### src/rtl/mux_pkg.sv
// Shared constants and helpers for the pipelined channel multiplexer.
package mux_pkg;

    localparam logic MODE_DIRECT      = 1'b0;
    localparam logic MODE_ROUND_ROBIN = 1'b1;

    // Index width that never collapses to zero bits.
    function automatic int clog2_min1(input int n);
        int r;
        r = $clog2(n);
        return (r < 1) ? 1 : r;
    endfunction

endpackage

### src/rtl/rr_arbiter.sv
// Combinational round-robin search: first requester at or above ptr, wrapping modulo N.
module rr_arbiter
    import mux_pkg::*;
#(
    parameter  int N    = 4,
    localparam int SELW = clog2_min1(N)
) (
    input  logic [N-1:0]    req,
    input  logic [SELW-1:0] ptr,
    input  logic            enable,
    output logic            gnt_valid,
    output logic [SELW-1:0] gnt_idx
);

    localparam logic [SELW:0] N_EXT = (SELW+1)'(N);

    logic [2**SELW-1:0] req_pad;
    logic [SELW-1:0]    cand [N];

    assign req_pad = (2**SELW)'(req);

    // cand[k] is the channel visited k steps after ptr.
    generate
        for (genvar gi = 0; gi < N; gi++) begin : g_cand
            logic [SELW:0] sum;
            assign sum      = {1'b0, ptr} + (SELW+1)'(gi);
            assign cand[gi] = (sum >= N_EXT) ? SELW'(sum - N_EXT) : sum[SELW-1:0];
        end
    endgenerate

    // Scan from the farthest candidate down so the nearest one wins.
    always_comb begin
        gnt_valid = 1'b0;
        gnt_idx   = '0;
        for (int k = N - 1; k >= 0; k--) begin
            if (req_pad[cand[k]]) begin
                gnt_valid = enable;
                gnt_idx   = cand[k];
            end
        end
    end

endmodule

### src/rtl/pipe_mux.sv
// N-channel registered multiplexer with valid/ready handshakes; direct or round-robin select.
module pipe_mux
    import mux_pkg::*;
#(
    parameter  int WIDTH = 32,
    parameter  int N     = 4,
    localparam int SELW  = clog2_min1(N)
) (
    input  logic               clk,
    input  logic               rst_n,
    input  logic               mode,
    input  logic [SELW-1:0]    sel,
    input  logic [N-1:0]       in_valid,
    input  logic [N*WIDTH-1:0] in_data,
    output logic [N-1:0]       in_ready,
    output logic               out_valid,
    output logic [WIDTH-1:0]   out_data,
    output logic [SELW-1:0]    out_ch,
    input  logic               out_ready
);

    localparam logic [SELW:0]   N_EXT = (SELW+1)'(N);
    localparam logic [SELW-1:0] LAST  = SELW'(N - 1);

    logic               out_valid_reg;
    logic [WIDTH-1:0]   out_data_reg;
    logic [SELW-1:0]    out_ch_reg;
    logic [SELW-1:0]    ptr_reg;
    logic [SELW-1:0]    ptr_next;
    logic [WIDTH-1:0]   data_next;
    logic [2**SELW-1:0] valid_pad;
    logic               accept;
    logic               dir_valid;
    logic               rr_valid;
    logic [SELW-1:0]    rr_idx;
    logic               gnt_valid;
    logic [SELW-1:0]    gnt_idx;
    logic               xfer;

    assign accept    = !out_valid_reg || out_ready;
    assign valid_pad = (2**SELW)'(in_valid);
    // An out-of-range sel is masked here so it can never grant.
    assign dir_valid = ({1'b0, sel} < N_EXT) && valid_pad[sel];

    rr_arbiter #(.N(N)) u_rr (
        .req       (in_valid),
        .ptr       (ptr_reg),
        .enable    (mode == MODE_ROUND_ROBIN),
        .gnt_valid (rr_valid),
        .gnt_idx   (rr_idx)
    );

    assign gnt_valid = rst_n && ((mode == MODE_ROUND_ROBIN) ? rr_valid : dir_valid);
    assign gnt_idx   = (mode == MODE_ROUND_ROBIN) ? rr_idx : sel;
    assign xfer      = accept && gnt_valid;
    assign ptr_next  = (gnt_idx == LAST) ? '0 : gnt_idx + 1'b1;

    generate
        for (genvar gi = 0; gi < N; gi++) begin : g_ready
            assign in_ready[gi] = xfer && (gnt_idx == SELW'(gi));
        end
    endgenerate

    always_comb begin
        data_next = '0;
        for (int i = 0; i < N; i++) begin
            if (gnt_idx == SELW'(i)) begin
                data_next = in_data[i*WIDTH +: WIDTH];
            end
        end
    end

    always_ff @(posedge clk or negedge rst_n) begin
        if (!rst_n) begin
            out_valid_reg <= 1'b0;
            out_data_reg  <= '0;
            out_ch_reg    <= '0;
            ptr_reg       <= '0;
        end else if (xfer) begin
            out_valid_reg <= 1'b1;
            out_data_reg  <= data_next;
            out_ch_reg    <= gnt_idx;
            if (mode == MODE_ROUND_ROBIN) begin
                ptr_reg <= ptr_next;
            end
        end else if (out_ready) begin
            out_valid_reg <= 1'b0;
        end
    end

    assign out_valid = out_valid_reg;
    assign out_data  = out_data_reg;
    assign out_ch    = out_ch_reg;

endmodule

### config.mk
export PLATFORM = ihp-sg13g2
export DESIGN_NAME = pipe_mux
export DESIGN_NICKNAME = d
export VERILOG_FILES = /design/src/rtl/mux_pkg.sv /design/src/rtl/rr_arbiter.sv /design/src/rtl/pipe_mux.sv
export SDC_FILE = /design/constraint.sdc
export NUM_CORES = 1
export LEC_CHECK = 0
export ABC_AREA = 1
export BUFFER_PORTS_ARGS = -buffer_cell sg13g2_buf_2
export CORE_AREA = 20 20 108 146
export DETAILED_ROUTE_END_ITERATION = 12
export DIE_AREA = 0 0 128 166
export PLACE_DENSITY = 0.9
export SLEW_MARGIN = 20
export SYNTH_ARGS = -nofsm -noshare
export SYNTH_HDL_FRONTEND = slang
export SYNTH_SLANG_ARGS = --single-unit
### constraint.sdc
create_clock -name clk -period 2.3 [get_ports clk]
set_input_delay 0.575 -clock clk [delete_from_list [all_inputs] [get_ports clk]]
set_output_delay 0.575 -clock clk [all_outputs]
set_load 0.05 [all_outputs]
# Word level (Yosys, flattened, before mapping)
# Cells that the tools add are included.
[totals] reg_bits=37 inputBits=138 out_inout_bits=39
[op_classes] addsub=8 magnitude_cmp=9 n_eq_ne=3 muxes=31 reduce_logical=11
[op_table] cell="$mux 32" count=4
[op_table] cell="$mux 2" count=10
[op_table] cell="$lt 2x3->1 const B" count=5
[op_table] cell="$mux 1" count=12
[op_table] cell="$bmux 1 s2" count=5
[op_table] cell="$ge 3x3->1 const B" count=3
[op_table] cell="$sub 2x1->2 const B" count=4
[op_table] cell="$add 2x2->3 const B" count=2
[op_table] cell="$logic_and 1x1->1" count=6
[op_table] cell="$eq 2x2->1 const B" count=2
[op_table] cell="$add 2x1->3 const B" count=1
[op_table] cell="$ge 2x3->1 const B" count=1
[op_table] cell="$add 2x1->2 const B" count=1
[op_table] cell="$eq 2x1->1 const B" count=1
[op_table] cell="$logic_not 2->1" count=1
[op_table] cell="$reduce_and 2->1" count=1
[op_table] cell="$reduce_bool 2->1" count=1
[op_table] cell="$logic_not 1->1" count=1
[op_table] cell="$logic_or 1x1->1" count=1

# Depth between registers and ports, before layout
# Gate-level depths: netlist of the first run.
[logic_depth] ltp_word=15 mapped_depth=17 mapped_depth_nobuf=13

# Hierarchy
# A second synthesis of the first run with hierarchy kept.
[hier_totals] hier_cells=478 area_unflattened_um2=5621.0
[by_module_without_submodules] mod="pipe_mux" instances=1 cells_per_inst=432 area_per_inst_um2=5198.3
[by_module_without_submodules] mod="rr_arbiter" instances=1 cells_per_inst=46 area_per_inst_um2=422.8

# Worst setup path after synthesis of the first run
# No wires, ideal clock.
[synth_path] path_kind="in2out" start="input in_valid[0]" end="output in_ready[2]" t_arrival_ns=1.678 path_slack_ns=0.047 stages=13 cell_sequence="inv_1 -> nor2_2 -> nor2_2 -> inv_1 -> a21oi_2 -> nand2_1 -> nand2_1 -> nand3_1 -> buf_8 -> nand2_2 -> buf_8 -> nand2_2 -> nor2_1"
[synth_via] elab_chain_len=10
[synth_lines] item="start: declaration" line_no="pipe_mux.sv:13" rtl="input logic [N-1:0] in_valid,"
[synth_lines] item="$bmux 1 s2" line_no="rr_arbiter.sv:36" rtl="if (req_pad[cand[k]]) begin"
[synth_lines] item="$mux 1 (not written as such)" line_no="rr_arbiter.sv:36"
[synth_lines] item="$mux 1 (4 in a row)" line_no="rr_arbiter.sv:36"
[synth_lines] item="$mux 1" line_no="pipe_mux.sv:53" rtl="assign gnt_valid = rst_n && ((mode == MODE_ROUND_ROBIN) ? rr_valid : dir_valid);"
[synth_lines] item="$logic_and 1x1->1" line_no="pipe_mux.sv:53"
[synth_lines] item="$logic_and 1x1->1" line_no="pipe_mux.sv:55" rtl="assign xfer = accept && gnt_valid;"
[synth_lines] item="$logic_and 1x1->1 *" line_no="pipe_mux.sv:60" rtl="assign in_ready[gi] = xfer && (gnt_idx == SELW'(gi));"
[synth_lines] item="end: declaration" line_no="pipe_mux.sv:15" rtl="output logic [N-1:0] in_ready,"
# Mark *: on every way between the ends. The rest lies on a longest branch, timed or not. The select of a mux whose other input is x is not followed.

# Worst setup path in the final report of the first run
[layout_path] start="input in_valid[2]" end="output in_ready[2]"
# Same word-level chain as after synthesis.

==> results of run 1 <==
routing by layer:
layer	track usage	vias to the layer above
Metal4	0.00682	2
Metal5	0	-
Metal3	0.141	167
Metal2	0.292	1696
Metal1	-	1928
synthesized netlist by cell type:
library cell  number
buf_1             21
o21ai_1           23
inv_2              2
nor4_1             1
a21oi_2            2
nor2b_2           18
inv_4              1
and2_1             1
nand3_1           89
a21oi_1            2
nand2_2           11
nor2b_1           46
nand2_1           13
nand2b_1          33
nor2_1            42
dfrbpq_1          37
nor2_2             2
buf_8              4
inv_1             26
buf_4              1
xor2_1             1
buf_2             10
xnor2_1            1
nand4_1           48
placed cells by master, fill, tap and decap left out:
cell        n
xnor2_1     1
nor2b_1    46
inv_1      29
nand2b_1   33
nor4_1      1
nor2_1     42
nand2_2    11
o21ai_1    23
buf_2     181
xor2_1      1
nor2b_2    18
and2_1      1
buf_4       9
inv_2       2
a21oi_1     2
nand3_1    89
buf_1      59
a21oi_2     2
dfrbpq_1   37
nor2_2      2
nand4_1    48
inv_4       1
nand2_1    13
metrics by stage:
step	instances	hold slack, ns	util
after global placement	639	0.281	0.675
after global routing	651	0.337	0.689
after CTS	651	0.301	0.689
after floorplan	435	0.360	-
final	651	0.301	0.689
after detailed placement	639	0.289	0.675
cell families (layout without fill, tap and decap cells):
logic type,count (synthesis),in the layout,share of synthesized area
buffers and inverters,65,281,0.0952
xor gates and xnor gates,2,2,0.00532
AOI/OAI and AO/OA,27,27,0.0469
and+or+nand+nor,304,304,0.520
DFF,37,37,0.332
report_power, final:
group,internal (uW),switching [uW]
Clock,147,152
Combinational,651,1120
Sequential,1210,94.7
Total,2010,1370
layout make-up:
class / instances / share of cell area
inverters: 29 / 0.0228
repair buffers: 240 / 0.283
clock inverters: 3 / 0.00223
multi-input cells: 333 / 0.426
clock buffers: 9 / 0.0179
flip-flops and latches: 37 / 0.248
critical path: stages:
cell,delay [ns]
buf_2,0.06
inv_1,0.05
nand2_1,0.07
nand2_2,0.05
nor2_1,0.04
a21oi_2,0.07
nand2_1,0.06
nand2_1,0.04
nand3_1,0.14
nand2_2,0.11
nand2_2,0.08
nor2_1,0.07
buf_2,0.16
how the worst max path moves through the flow:
| stage | from | slack [ns] | cells after the start | end |
|---|---|---|---|---|
| after floorplan | in_valid[0] | 0.05 | 13 | in_ready[2] |
| after global placement | in_valid[0] | 0.13 | 16 | out_data[28] |
| after detailed placement | in_valid[3] | 0.01 | 17 | out_data[28] |
| after CTS | ptr_reg[0] | 0.10 | 12 | in_ready[2] |
| after global routing | ptr_reg[0] | 0.006 | 12 | in_ready[2] |
| final | in_valid[2] | 0.14 | 13 | in_ready[2] |
timing repair:
item | CTS | global route
gates resized for setup | 0 | 1
setup buffers | 0 | 0
endpoints found under the setup margin | 0 | 4
==> results.cfg, run 1 <==
[run_status]
status = finished, final reports clean

[routing]
wl_metal2_microns = 9280
dr_wl_metal3_microns = 6340
wl_microns = 16700
ant_nets = 0
num_vias = 3793
wl_metal4_microns = 1060
wl_per_cell_microns = 25.6
dr.max_layer_used = Metal5
drc = 0
vias_per_cell = 5.83
drt_pass1_iterations = 5
first_iter_violations = 183

[layout]
syn2layout_area_growth_pct = 34.2
nNetsFinal = 788
ff_latch_area_sq_um = 1810
final_area_sq_um = 7320
largest_reg_flops = 32
num_antenna_cells = 0
fillers = 590
drive_above_1_share = 0.347
multi_input_area_sq_um = 3120

[setup_path]
reg2reg_from = ptr_reg[0]
r2r_slack_ns = 0.25
r2r_end = out_data[28]
worstPathArrival_ns = 1.58
criticalPathCategory = input port to output port
critPathMaxFanout = 6
cp-end-kind = output port
r2r_cells = 17
critPathLaunchType = input port
cp.required_ns = 1.73

[cts]
insertion_delay_ns = 0.23
clk_pin_slew_worst_paths_ns = 0.04
cts_hold_buf = 0
root_buffer = buf_4
cts_tree = built
cts_sinks = 37
cts_buffer_depth = 2
h-tree-depth = 3
cts_buffers = 9

[worst_hold_path]
hold_depth = 2
hp-start = out_ch[0]
hp-class = flip-flop to flip-flop
hold_end = out_ch[0]

[floorplan]
dieArea_sq_um = 21200
core-area_sq_um = 10600
taps = 0
initial_core_util = 0.513
die-height_microns = 166
io_pins = 177
rows = 32
die_x_microns = 128

[grt]
grt_overflow = 0
grt_max_degree = 9
grt_pass1_wl_microns = 25100
grt_pass1_vias = 3651
grt_usage = 0.106
grt_antenna_before_repair = 0

[sta]
hold_violations = 0
fin_crit_sh = 0.937
rsz0062_at_grt = no
slew_headroom = 0.904
post-route-min-period_ns = 2.16
slew_viol_final = 0
tns_ns = 0
finalClockSkew_ns = 0.00545
worst_pin_slew_ns = 0.240
max_freq_ghz = 0.464
fanout_violations = 0
setup_viol = 0
worst_slack_ns = 0.145

[placed_design]
pre_cts_ws_ns = 0.0147
gp_congestion = 0.574
placed_cell_area_sq_um = 7170
dp_hpwl_microns = 14500
port_buffers = 176

[synth]
synth_area_leaders = dfrbpq_1, nand3_1, nand4_1
syn_inst = 435
synthesis.nets = 573
synthDistinctLibCells = 24
syn_avg_cell_area_sq_um = 12.5
yosys.area.top_type = dfrbpq_1
synth_seq_cells = 37
netlist_area_sq_um = 5450
synth_top_cell_area_share = 0.332
synth_warnings = 1
ys_seq_area_frac = 0.332

[pwr]
p_per_area_nw_per_um2 = 461
power.total_uw = 3380
irDropWorstVdd_uv = 6680
power_leakage_uw = 0.247

[flow_run]
cap_viol_max_count = 0
No activity file was read; power rests on OpenSTA's default activity.
==> run 2, diff against run 1 <==
--- a/config.mk
+++ b/config.mk
@@ -10,7 +10,7 @@
 export CORE_AREA = 20 20 108 146
 export DETAILED_ROUTE_END_ITERATION = 12
 export DIE_AREA = 0 0 128 166
-export PLACE_DENSITY = 0.9
+export PLACE_DENSITY = 0.86
 export SLEW_MARGIN = 20
 export SYNTH_ARGS = -nofsm -noshare
 export SYNTH_HDL_FRONTEND = slang
==> run 2 against run 1 <==
Effect of this change: die area unchanged; maximum frequency decreased by 0.30%; sequential cell count unchanged; sequential share of layout area about the same; final cell count increased by 0.46%; count of clock-buffer cells in the layout unchanged; largest cell class unchanged.
==> results.cfg, run 2 (synthesis gave the netlist of run 1 again) <==
[cts]
insertion_delay_ns = 0.22
cts_tree = built
clk_pin_slew_worst_paths_ns = 0.04
root_buffer = buf_4
h-tree-depth = 3
cts_buffers = 9
cts_sinks = 37
cts_buffer_depth = 2

[floorplan]
taps = 0
die_x_microns = 128
dieArea_sq_um = 21200
core-area_sq_um = 10600
rows = 32
die-height_microns = 166
initial_core_util = 0.513
io_pins = 177

[pwr]
p_per_area_nw_per_um2 = 460
power_leakage_uw = 0.251
irDropWorstVdd_uv = 3940

[setup_path]
r2r_end = out_data[16]
cp-end-kind = output port
r2r_slack_ns = 0.25
cp_slowest_cell = nand3_1
worstPathArrival_ns = 1.59
critPathMaxFanout = 6
critPathLaunchType = input port
reg2reg_from = ptr_reg[0]
max_stage_delay_ns = 0.15
criticalPathCategory = input port to output port
crit_buf_inv = 4
cp.required_ns = 1.73
path_delay_family = simple AND/OR/NAND/NOR gates
crit_chain = buf_2 > inv_1 > nor2_2 > nor2_2 > inv_1 > a21oi_2 > nand2_1 > nand2_1 > nand3_1 > nand2_2 > nand2_2 > nor2_1 > buf_2
r2r_cells = 17

[sta]
tns_ns = 0
finalClockSkew_ns = 0.00262
fin_crit_sh = 0.940
worst_pin_slew_ns = 0.282
rsz0062_at_grt = no
hold_ws_ns = 0.307
max_freq_ghz = 0.463
setup_viol = 0
slew_viol_final = 0
post-route-min-period_ns = 2.16
fanout_violations = 0
worst_slack_ns = 0.138
hold_violations = 0
slew_headroom = 0.888

[grt]
grt_overflow = 0
grt_pass1_wl_microns = 25600
grt_max_degree = 9
grt_antenna_before_repair = 0
grt_pass1_vias = 3727
grt_usage = 0.108

[placed_design]
port_buffers = 176
gp_congestion = 0.581
placed_cell_area_sq_um = 7160
pre_cts_ws_ns = 0.0593
dp_hpwl_microns = 14600

[routing]
vias_per_cell = 5.85
ant_nets = 0
drc = 0
wl_microns = 16900
drt_pass1_iterations = 5
num_vias = 3827
wl_per_cell_microns = 25.9
first_iter_violations = 286

[layout]
layout_commonest_cell = buf_2
final_area_sq_um = 7330
num_antenna_cells = 0
nNetsFinal = 791
final_cell_mix = buf_2, nand3_1, buf_1, nand4_1, nor2b_1
largest_reg_flops = 32
drive_above_1_share = 0.339
syn2layout_area_growth_pct = 34.5
utilization = 0.690

[worst_hold_path]
hp-class = flip-flop to flip-flop
hold_depth = 2
hp-start = out_ch[0]
hold_end = out_ch[0]

[flow_run]
cap_viol_max_count = 0

[run_status]
status = finished, final reports clean
-- run 2: cell count changes in the layout (fill, tap and decap cells not counted) --
cell / before / now
buf_2: 181 / 176
buf_1: 59 / 67
dfrbpq_2: 0 / 1
dfrbpq_1: 37 / 36
-- run 2: layout make-up --
type | instances | area, sq um
clock buffers | 9 | 131
clock inverters | 3 | 16.3
fillers | 570 | 3290
inverters | 29 | 167
multi-input cells | 333 | 3120
flip-flops and latches | 37 | 1810
repair buffers | 243 | 2080
-- run 2: per-layer routing --
metal / wire length, microns / up-vias / GRT usage
Metal1: - / 1933 / -
Metal3: 6510 / 187 / 0.148
Metal4: 1400 / 2 / 0.00959
Metal5: 40 / - / 0
Metal2: 8970 / 1705 / 0.291
-- run 2: repair_timing --
action / in CTS / in global routing
endpoints found under the setup margin: 0 / 2
hold endpoints to repair: 0 / 0
hold buffers: 0 / 0
setup buffers: 0 / 3
gates resized for setup: 0 / 1
-- run 2: where the power goes --
part	switching, uW	internal [uW]	total, uW
Combinational	1120	650	1770
Sequential	90.3	1210	1300
Clock	150	147	298
-- run 2: worst min-delay path: cells and delay by family, from the launching register on --
family / cells / cell delay, ns
flops: 1 / 0.18
compound gates: 1 / 0.05
simple gates: 1 / 0.04
-- run 2: worst max path at each step --
| stage | startpoint | end | slack, ns | cells after the start |
|---|---|---|---|---|
| final | in_valid[0] | in_ready[2] | 0.14 | 13 |
| after global routing | in_valid[0] | in_ready[2] | 0.02 | 13 |
| after CTS | ptr_reg[0] | in_ready[0] | 0.08 | 12 |
| after detailed placement | in_valid[0] | out_data[11] | 0.06 | 14 |
| after global placement | in_valid[0] | out_data[11] | 0.1 | 14 |
| after floorplan | in_valid[0] | in_ready[2] | 0.05 | 13 |
-- run 2: stage by stage --
stage               power, uW  cells
floorplan                2580    435
finish                   3370    654
CTS                      3370    651
global placement         3020    639
detailed placement       3070    639
global route             3580    654
==> run 3, diff against run 2 <==
--- a/config.mk
+++ b/config.mk
@@ -8,6 +8,7 @@
 export ABC_AREA = 1
 export BUFFER_PORTS_ARGS = -buffer_cell sg13g2_buf_2
 export CORE_AREA = 20 20 108 146
+export CTS_BUF_LIST = sg13g2_buf_8 sg13g2_buf_16
 export DETAILED_ROUTE_END_ITERATION = 12
 export DIE_AREA = 0 0 128 166
 export PLACE_DENSITY = 0.86
==> run 3 against run 2 <==
Effect of this change: die area did not move; via count rose by 1.0%; first-iteration DRC count rose by 28%; setup slack got worse by 0.014 ns; critical path type unchanged; critical endpoint is now in_ready[3]; largest cell class unchanged; largest power group unchanged.
==> results.cfg, run 3 (synthesis gave the netlist of run 1 again) <==
[placed_design]
gp_congestion = 0.581
dp_cells = 639
port_buffers = 176
dp_hpwl_microns = 14600

[worst_hold_path]
hold_end = out_ch[0]
hold_depth = 2
hp-class = flip-flop to flip-flop
hp-start = out_ch[0]

[flow_run]
cap_viol_max_count = 0

[pwr]
power_leakage_uw = 0.247
p_clk_frac = 0.132
switching_power_uw = 1400
irDropWorstVdd_uv = 4050
pwr-share-comb = 0.502
switching_share = 0.393
p_per_area_nw_per_um2 = 478
power.internal_uw = 2160
p_seq_frac = 0.366

[setup_path]
criticalPathCategory = input port to output port
cp-end-kind = output port
max_stage_delay_ns = 0.15
cp_slowest_cell = nand3_1
worstPathArrival_ns = 1.60
cp.required_ns = 1.73
path_delay_family = simple AND/OR/NAND/NOR gates
r2r_slack_ns = 0.19
critPathLaunchType = input port
r2r_end = out_data[16]
reg2reg_from = ptr_reg[0]
crit_buf_inv = 5
r2r_cells = 17
critPathMaxFanout = 6
crit_chain = buf_2 > inv_1 > nor2_2 > nor2_2 > inv_1 > a21oi_2 > nand2_1 > nand2_1 > nand3_1 > nand2_2 > buf_1 > nor2_1 > buf_2

[sta]
worst_pin_slew_ns = 0.288
tns_ns = 0
fanout_violations = 0
slew_headroom = 0.885
post-route-min-period_ns = 2.18
max_freq_ghz = 0.460
fin_crit_sh = 0.946
slew_viol_final = 0
hold_violations = 0
setup_viol = 0
finalClockSkew_ns = 0.00218

[routing]
num_vias = 3867
vias_per_cell = 5.89
ant_nets = 0
wl_microns = 17100
drc = 0
first_iter_violations = 367
wl_per_cell_microns = 26.0
drt_pass1_iterations = 5

[floorplan]
core-area_sq_um = 10600
rows = 32
initial_core_util = 0.513
die_x_microns = 128
dieArea_sq_um = 21200
io_pins = 177
die-height_microns = 166
taps = 0

[grt]
grt_max_degree = 9
grt_overflow = 0
grt_pass1_vias = 3755
grt_antenna_before_repair = 0
grt_pass1_wl_microns = 25800
grt_usage = 0.110

[cts]
cts_buffers = 9
cts_buffer_depth = 2
cts_hold_buf = 0
h-tree-depth = 3
root_buffer = buf_8
ctsResizeCount = 0
cts_sinks = 37
insertion_delay_ns = 0.17
clk_pin_slew_worst_paths_ns = 0.03
cts_tree = built

[layout]
nNetsFinal = 793
final_cell_mix = buf_2, nand3_1, buf_1, nand4_1, nor2b_1
num_antenna_cells = 0
drive_above_1_share = 0.338
stdcell_count = 656
largest_reg_flops = 32
layout_commonest_cell = buf_2
syn2layout_area_growth_pct = 36.2

[run_status]
status = finished, final reports clean
run 3: layout make-up:
type,instances,area [sq um]
Clock buffer,9,212
Clock inverter,3,16.3
Fill cell,567,3200
Inverter,29,167
Multi-Input combinational cell,333,3120
Sequential cell,37,1810
Timing Repair Buffer,245,2100
run 3: power groups by stage:
stage	combinational [uW]	sequential [uW]	clock (uW)
after floorplan	882	1690	0
after global placement	1720	1300	0
final	1780	1300	467
after detailed placement	1760	1310	0
after CTS	1770	1300	473
after global routing	1930	1330	501
run 3: how the worst max path moves through the flow:
stage | slack, ns | depth (start not counted) | from | to
floorplan | 0.05 | 13 | in_valid[0] | in_ready[2]
global placement | 0.1 | 14 | in_valid[0] | out_data[11]
detailed placement | 0.06 | 14 | in_valid[0] | out_data[11]
CTS | 0.10 | 13 | in_valid[0] | in_ready[0]
global route | -0.02 | 18 | in_valid[0] | out_data[13]
finish | 0.12 | 13 | in_valid[0] | in_ready[3]
run 3: repair_timing:
action,in CTS,in global routing
hold endpoints to repair,0,0
setup buffers,0,5
endpoints found under the setup margin,0,1
run 3: stage by stage:
step / hold WS [ns] / total power [uW] / util / setup slack [ns] / area, sq um
final: 0.308 / 3550 / 0.699 / 0.124 / 7430
after global routing: 0.333 / 3760 / 0.699 / -0.0197 / 7430
after global placement: 0.290 / 3020 / 0.674 / 0.0989 / 7160
after detailed placement: 0.302 / 3070 / 0.674 / 0.0593 / 7160
after floorplan: 0.360 / 2580 / - / 0.0470 / 5450
after CTS: 0.310 / 3550 / 0.696 / 0.101 / 7390
run 3: worst register-to-register path, delay by kind of cell (launching register included):
kind	cells	stage delay (ns)
AO/OA/AOI/OAI	1	0.07
flip-flops	1	0.29
buffers and inverters	6	0.85
AND/OR/NAND/NOR	10	0.77
run 3: routing by layer:
metal / routed length, microns / track usage / up-vias
Metal3: 6590 / 0.152 / 199
Metal4: 1460 / 0.0115 / 2
Metal5: 27 / 0 / -
Metal1: - / - / 1937
Metal2: 8990 / 0.290 / 1729
